## config.mk

```make
export PLATFORM = asap7
export DESIGN_NAME = s_vdelaynx
export DESIGN_NICKNAME = d
export VERILOG_FILES = /design/src/rtl/s_vdelay_pkg.sv /design/src/rtl/s_vdelay_ram.sv /design/src/rtl/s_vdelaynx.sv
export SDC_FILE = /design/constraint.sdc
export NUM_CORES = 1
export LEC_CHECK = 0
export ABC_CLOCK_PERIOD_IN_PS = 680
export BUFFER_PORTS_ARGS = -buffer_cell BUFx2_ASAP7_75t_R
export CAP_MARGIN = 30
export CORE_AREA = 1 1 16.6 16.8
export CORNER = TC
export DETAILED_ROUTE_END_ITERATION = 16
export DIE_AREA = 0 0 17.6 17.8
export PLACE_DENSITY = 0.7
export RECOVER_POWER = 25
export SYNTH_ARGS = -nofsm -noshare
export SYNTH_HDL_FRONTEND = slang
export SYNTH_SLANG_ARGS = --single-unit
```

## constraint.sdc

```tcl
# times in ps, capacitances in fF
create_clock -name clk -period 680 [get_ports clk]
set_input_delay 34 -clock clk [delete_from_list [all_inputs] [get_ports clk]]
set_output_delay 34 -clock clk [all_outputs]
set_load 2 [all_outputs]
```

## src/rtl/s_vdelay_pkg.sv

```systemverilog
// s_vdelay_pkg: shared state encoding and width helper for the s_vdelaynx delay line.
// Revision 1.0
`default_nettype none

package s_vdelay_pkg;

    typedef enum logic [1:0] {
        IDLE = 2'd0,
        FILL = 2'd1,
        RUN  = 2'd2
    } state_t;

    // Ceiling log2 for elaboration-time sizing; returns at least 1 so a
    // two-entry buffer still gets a real pointer bit.
    function automatic int clog2(input int value);
        int result;
        result = 1;
        for (int i = 1; i < 32; i++) begin
            if ((1 << i) < value) begin
                result = i + 1;
            end
        end
        return result;
    endfunction

endpackage

`default_nettype wire

```

## src/rtl/s_vdelay_ram.sv

```systemverilog
// s_vdelay_ram: SIZE x DEPTH sample store, one synchronous write port, one asynchronous read port.
// Revision 1.0
`default_nettype none

module s_vdelay_ram #(
    parameter int SIZE  = 8,
    parameter int DEPTH = 16,
    parameter int AW    = 4
) (
    input  logic            clk,
    input  logic            we,
    input  logic [AW-1:0]   waddr,
    input  logic [SIZE-1:0] wdata,
    input  logic [AW-1:0]   raddr,
    output logic [SIZE-1:0] rdata
);

    logic [SIZE-1:0] mem [DEPTH];

    // No reset: stale entries are hidden by the valid flag in the parent.
    always_ff @(posedge clk) begin
        if (we) begin
            mem[waddr] <= wdata;
        end
    end

    assign rdata = mem[raddr];

endmodule

`default_nettype wire

```

## src/rtl/s_vdelaynx.sv

```systemverilog
// s_vdelaynx: enable-gated variable-latency delay line with latency clamp and fill-tracking valid flag.
// Revision 1.0
`default_nettype none

module s_vdelaynx
    import s_vdelay_pkg::*;
#(
    parameter int              SIZE    = 8,
    parameter int              MAXDLY  = 16,
    parameter logic [SIZE-1:0] RST_VAL = {SIZE{1'b0}}
) (
    input  logic                         clk,
    input  logic                         rst,
    input  logic                         en,
    input  logic [s_vdelay_pkg::clog2(MAXDLY):0] dly,
    input  logic [SIZE-1:0]              d,
    output logic [SIZE-1:0]              qn,
    output logic                         qv
);

    localparam int             AW    = clog2(MAXDLY);
    localparam int             LW    = AW + 1;
    localparam logic [AW:0]    MAX_L = LW'(MAXDLY);
    localparam logic [AW:0]    ONE_L = LW'(1);

    state_t            state, state_nx;
    logic [AW:0]       cnt, cnt_nx;
    logic [AW:0]       dly_r, dly_r_nx;
    logic [AW-1:0]     wptr, wptr_nx;
    logic [AW-1:0]     raddr;
    logic [SIZE-1:0]   rdata;
    logic [SIZE-1:0]   qn_nx;
    logic              qv_nx;
    logic [AW:0]       eff_l;

    always_comb begin
        if (dly == '0) begin
            eff_l = ONE_L;
        end else if (dly > MAX_L) begin
            eff_l = MAX_L;
        end else begin
            eff_l = dly;
        end
    end

    // wptr - (L-1) mod MAXDLY; when L = MAXDLY the low bits are zero and this
    // collapses to wptr + 1, which is the same slot.
    assign raddr = wptr + AW'(1) - eff_l[AW-1:0];

    s_vdelay_ram #(
        .SIZE  (SIZE),
        .DEPTH (MAXDLY),
        .AW    (AW)
    ) u_ram (
        .clk   (clk),
        .we    (en),
        .waddr (wptr),
        .wdata (d),
        .raddr (raddr),
        .rdata (rdata)
    );

    always_ff @(posedge clk or posedge rst) begin
        if (rst) begin
            state <= IDLE;
            cnt   <= '0;
            dly_r <= ONE_L;
            wptr  <= '0;
            qn    <= RST_VAL;
            qv    <= 1'b0;
        end else begin
            state <= state_nx;
            cnt   <= cnt_nx;
            dly_r <= dly_r_nx;
            wptr  <= wptr_nx;
            qn    <= qn_nx;
            qv    <= qv_nx;
        end
    end

    always_comb begin
        state_nx = state;
        cnt_nx   = cnt;
        dly_r_nx = dly_r;
        wptr_nx  = wptr;
        qn_nx    = qn;
        qv_nx    = qv;

        if (en) begin
            wptr_nx = wptr + AW'(1);
            qn_nx   = (eff_l == ONE_L) ? d : rdata;
        end

        // A latency change restarts the fill even with en low, and beats any
        // FILL-to-RUN completion on the same edge.
        if (eff_l != dly_r) begin
            dly_r_nx = eff_l;
            qv_nx    = 1'b0;
            state_nx = FILL;
            cnt_nx   = en ? ONE_L : '0;
        end else if (en) begin
            case (state)
                IDLE, FILL: begin
                    if (cnt >= eff_l - ONE_L) begin
                        qv_nx    = 1'b1;
                        state_nx = RUN;
                    end else begin
                        state_nx = FILL;
                        cnt_nx   = (cnt == MAX_L) ? cnt : cnt + ONE_L;
                    end
                end
                RUN: begin
                    qv_nx = 1'b1;
                end
                default: begin
                    state_nx = IDLE;
                end
            endcase
        end
    end

endmodule

`default_nettype wire

```

# Word level (Yosys, flattened, before mapping)
# Memories as Yosys holds them, arrays and structs flattened. A register that Yosys moved wholly into a read port is not among the register bits.
# Index checks and enable logic that the tools add are counted.
classes:
  order_cmp: 2
  n_mux: 18
  reduce_logical: 9
  n_eq_ne: 8
  addsub: 4
ops:
  columns: ["operator", "count"]
  rows:
  - ["$mux 33", 7]
  - ["$add 33x1->33 const B", 1]
  - ["$eq 33x5->1 const B", 1]
  - ["$ge 33x33->1", 1]
  - ["$gt 33x5->1 const B", 1]
  - ["$logic_not 33->1", 1]
  - ["$ne 33x33->1", 1]
  - ["$sub 33x1->33 const B", 1]
  - ["$add 32x1->32 const B", 1]
  - ["$mux 1", 6]
  - ["$mux 2", 3]
  - ["$ne 2x2->1 const B", 3]
  - ["$pmux 2 s2", 1]
  - ["$reduce_and 4->1", 1]
  - ["$reduce_bool 2->1", 2]
  - ["$sub 4x4->4", 1]
  - ["$ne 3x3->1 const B", 1]
  - ["$reduce_and 3->1", 1]
  - ["$reduce_bool 3->1", 1]
  - ["$eq 2x1->1 const B", 1]
  - ["$eq 2x2->1 const B", 1]
  - ["$logic_not 2->1", 1]
  - ["$pmux 1 s2", 1]
  - ["$reduce_and 2->1", 1]
  - ["$reduce_or 2->1", 1]
totals:
  n_memories: 1
  out_inout_bits: 9
  ff_bits: 101
  in_bits: 44
  word_cells: 47
  mem_bits_rw: 128
memory_table:
  columns: ["memory", "words", "word_bits", "read_ports", "rd_ports_with_merged_regs", "write_ports", "line", "source"]
  rows:
  - ["u_ram.mem", 16, 8, 1, 1, 1, "s_vdelay_ram.sv:18", "logic [SIZE-1:0] mem [DEPTH];"]

# Depth between registers and ports, before layout
logic_depth:
  depth_word: 9
  depth_mapped: 16

# Hierarchy
# A second synthesis with hierarchy kept.
unflattened:
  cells_unflattened: 1250
  area_unflattened_um2: 168.749
modules_own_cells:
  columns: ["module", "n_inst", "area_each_um2", "cells_per_inst", "seq_area_each_um2"]
  rows:
  - ["s_vdelay_ram", 1, 90.454, 694, 37.325]
  - ["s_vdelaynx", 1, 78.295, 556, 30.705]

# Worst setup path before layout
# Ideal clock, no wire load.
synth_timing:
  kind: "input -> register"
  from: "input port dly[14] in the netlist's numbering"
  to: "register qn[6] (read register of u_ram.mem)"
  arrival_time_ps: 513.5
  slack_ps: 147.7
  required_time_ps: 661.2
  n_path_buf: 2
  cell_stages: 16
  cell_sequence: "OR4x1 > OR5x1 > OR4x1 > BUFx6f > NOR2x1 > FAx1 > INVx1 > FAx1 > XOR2x2 > XNOR2x2 > XNOR2x2 > NAND2x1 > BUFx3 > OA222x2 > AND4x1 > OR3x1"
synth_via:
  elab_chain_len: 4
synth_rtl:
  columns: ["item", "line", "source"]
  rows:
  - ["start: declaration", "s_vdelaynx.sv:15", "input logic [s_vdelay_pkg::clog2(MAXDLY):0] dly,"]
  - ["$gt 33x5->1", "s_vdelaynx.sv:39", "end else if (dly > MAX_L) begin"]
  - ["$mux 33", "s_vdelaynx.sv:39", null]
  - ["$mux 33 (*)", "s_vdelaynx.sv:37", "if (dly == '0) begin"]
  - ["net eff_l[1]", "s_vdelaynx.sv:34", "logic [AW:0] eff_l;"]
  - ["$sub 4x4->4 (*)", "s_vdelaynx.sv:48", "assign raddr = wptr + AW'(1) - eff_l[AW-1:0];"]
  - ["end: declaration", "s_vdelaynx.sv:17", "output logic [SIZE-1:0] qn,"]
# The timed path passes the listed nets; every way through them passes the cells marked *.
# A chain may end at the register's enable or synchronous reset.

# Worst setup path after layout
layout_timing:
  from: "register wptr[0]"
  to: "register qn[2] (read register of u_ram.mem)"
layout_via:
  elab_chain_len: 2
layout_rtl:
  columns: ["item", "line", "source"]
  rows:
  - ["start: declaration", "s_vdelaynx.sv:29", "logic [AW-1:0] wptr, wptr_nx;"]
  - ["start signal: assignment", "s_vdelaynx.sv:75", "wptr <= wptr_nx;"]
  - ["$add 32x1->32", null, null]
  - ["$sub 4x4->4", "s_vdelaynx.sv:48", null]
# No other way between the ends.

==> flow_summary_export.csv <==
group,metric,value,unit
global_route,m4_usage,2.757,%
critical_path,worstPathCellList,"XNOR2x2, FAx1, INVx1, FAx1, XOR2x2, XNOR2x2, XNOR2x2, NAND2x1, OA222x2, AND4x1, OR3x1",
yosys,synth.distinct_cells,30,
timing,setup_viol,0,
timing,setup_tns,0,ps
clock_network,cts_root_buf,"BUFx4",
power_and_ir_drop,p_total,1.569,mW
route,dr.first_iter.drc_count,164,
timing,fmax,1.913,GHz
floorplanning,rows,58,
timing,tightestPinTransition,246.5,ps
clock_network,clockBufferDepth,2,
route,viasPerCell,7.472,
floorplanning,die_h,17.80,um
yosys,synthArstFlopShare,29.28,%
placement,gp_congestion,0.5792,
yosys,syn_area_per_cell,0.1410,um^2
layout,drive_above_1_share,28.11,%
critical_path,critPathKind,"flop to flop",
route,ant_nets,0,
yosys,netlist_area,122.4,um^2
power_and_ir_drop,peakVddDrop,3.929,mV
route,wire_per_inst,2.256,um
timing,slew_headroom,22.97,%
timing,fin_crit_sh,76.85,%
layout,finalInstanceArea,135.7,um^2
critical_path,worstPathMaxFanout,16,
yosys,synth_warnings,1,
yosys,synth_cells,868,
clock_network,cts_resized,0,
timing,grt_setup_unrepaired,"no",
route,drc,0,
timing,period_minus_slack,522.6,ps
route,totalWireLength,2.436,mm
clock_network,clock_sinks,181,
min_path,holdCritPathClass,"input port to flop",
yosys,synth.area.top_cells,"DFFHQNx1, DFFASRHQNx1, NAND2x1",
yosys,synth_top_area_share,30.50,%
layout,final_nets,997,
clock_network,cts_hold_buf,15,
floorplanning,core_area,243.5,um^2
yosys,yosysTopAreaCell,"DFFHQNx1",
timing,maxSlewViolCount,0,
placement,post_dp_cell_area,127.7,um^2
floorplanning,start_util,50.25,%
route,dr.pass1.iters,4,
global_route,grt_pass1_wl,3.770,mm
placement,hpwl,1.575,mm
timing,fin_skew,11.32,ps
global_route,overflow,0,
floorplanning,die_area,313.3,um^2
clock_network,clk_latency,92,ps
run,cap_viol_max_count,0,
clock_network,numCtsBuffers,17,
yosys,ys_seq_area_share,46.91,%
critical_path,critPathMaxStageDelay,108,ps
status,outcome,"complete, no violations",
critical_path,cp_slowest_cell,"DFFASRHQNx1",
power_and_ir_drop,p_leak,100.2,nW
global_route,grt_pass1_vias,7176,
layout,syn_to_final_growth,10.88,%
global_route,grt_use_m2,24.68,%
floorplanning,die_x,17.60,um
timing,hold_viol,0,
critical_path,endpoint_kind,"flop",
route,via_count,8070,
critical_path,cpMostUsedCell,"XNOR2x2",
critical_path,required,747,ps
critical_path,arrival,589,ps
global_route,top_usage_layer,"M2",
placement,portBuffers,52,
critical_path,startpoint_type,"flop",
clock_network,post_cts.repair.setup_buffers,0,
power_and_ir_drop,power_density,11570,nW/um^2
clock_network,cts_tree,"built",
clock_network,h-tree-depth,4,
global_route,grt_usage,9.491,%
global_route,grt_use_m3,17.56,%
layout,diodes,0,
global_route,grt_max_degree,59,
floorplanning,ioPinCount,53,
yosys,synth_ff_type,"DFFHQNx1",
yosys,ys_seq_elements,181,
clock_network,path_clk_slew,19,ps
layout make-up:
cell class / instances / area (um^2)
Fill cell: 1228 / 107.8
Clock buffer: 17 / 3.368
Inverter: 30 / 1.327
Timing Repair Buffer: 75 / 5.599
Multi-Input combinational cell: 593 / 58.76
Clock inverter: 15 / 3.528
Tie cell: 53 / 2.318
Tap cell: 116 / 3.383
Sequential cell: 181 / 57.42
logic make-up (layout without fill, tap and decap cells):
kind of cell	Yosys count	in the layout	share of synthesized area, %
buf+inv	93	137	4.992
other cells	1	53	0.03574
compound gates	232	232	20.41
flops	181	181	46.91
xor+xnor	15	15	1.966
fa+ha+maj	2	2	0.3336
simple gates	344	344	25.35
worst max-delay path, delay by kind of cell, from the launching register on:
family,cells,cell delay [ps]
XOR/XNOR,4,158
flip-flops,1,108
buffers and inverters,1,19
AO/OA/AOI/OAI,1,58
AND/OR/NAND/NOR,3,107
adder cells (fa/ha/maj),2,49
through the flow:
step / setup WS [ps] / cells / utilization, % / hold WS (ps)
floorplan: 147.7 / 920 / - / 42.20
global placement: 105.1 / 1032 / 52.44 / 57.94
detailed placement: 90.94 / 1032 / 52.44 / 57.79
CTS: 157.2 / 1079 / 55.72 / 1.347
global route: 145.0 / 1080 / 55.72 / 2.298
finish: 157.4 / 1080 / 55.72 / 5.940
cells in the final DEF, fill, tap and decap left out, types with 14 or more instances in the layout:
cell         count
NAND2x1        112
DFFHQNx1       128
TIEHIx1         53
DFFASRHQNx1     53
BUFx2           70
INVx1           29
AND4x1          18
AO21x1          78
OA222x2         16
NOR2x1          96
BUFx10          16
OR3x1           25
AND2x2          53
AOI21x1         51
OA21x2          74
AND3x1          14
sequential cells by signal, summed over array words and instances (netlist names):
| signal | flops |
|---|---|
| u_ram.mem | 128 |
| dly_r | 5 |
| qv | 1 |
| qn | 8 |
| cnt | 33 |
| wptr | 4 |
| state | 2 |
path summary, 6_finish.rpt:
| check | startpoint | endpoint | slack [ps] | depth (start not counted) |
|---|---|---|---|---|
| worst max-delay path | wptr[0]$_DFFE_PP0P_ | qn[2]$_DFFE_PP0P_ | 157 | 11 |
| max in group asynchronous | rst | dly_r[0]$_DFFE_PP1P_ | 536 | 4 |
| worst max register to register | wptr[0]$_DFFE_PP0P_ | qn[2]$_DFFE_PP0P_ | 157 | 11 |
| worst min-delay path | dly[1] | dly_r[1]$_DFFE_PP0P_ | 6 | 4 |
| worst min register to register | cnt[11]$_DFFE_PP0P_ | cnt[11]$_DFFE_PP0P_ | 57 | 1 |
| min in group asynchronous | rst | cnt[10]$_DFFE_PP0P_ | 26 | 4 |
layer usage:
| metal | routed length, um | up-vias |
|---|---|---|
| M3 | 1124 | 464 |
| M5 | 41 | 0 |
| M2 | 1024 | 4508 |
| M1 | - | 3051 |
| M7 | 0 | - |
| M6 | 0 | 0 |
| M4 | 245 | 47 |
synth_stat cells, types with 18 or more instances:
master and count:
AND2x2 53, AND4x1 18, AO21x1 78, AOI21x1 51
BUFx2 57, DFFASRHQNx1 53, DFFHQNx1 128, INVx1 30
NAND2x1 112, NOR2x1 95, OA21x2 74, OR3x1 25
where the power goes:
group          switching, mW  internal [mW]  leakage [nW]
Clock                  0.148          0.123          7.82
Combinational          0.321          0.352          54.9
Sequential             0.105          0.520          37.4
Note: power is estimated with default switching activity, not from simulation.
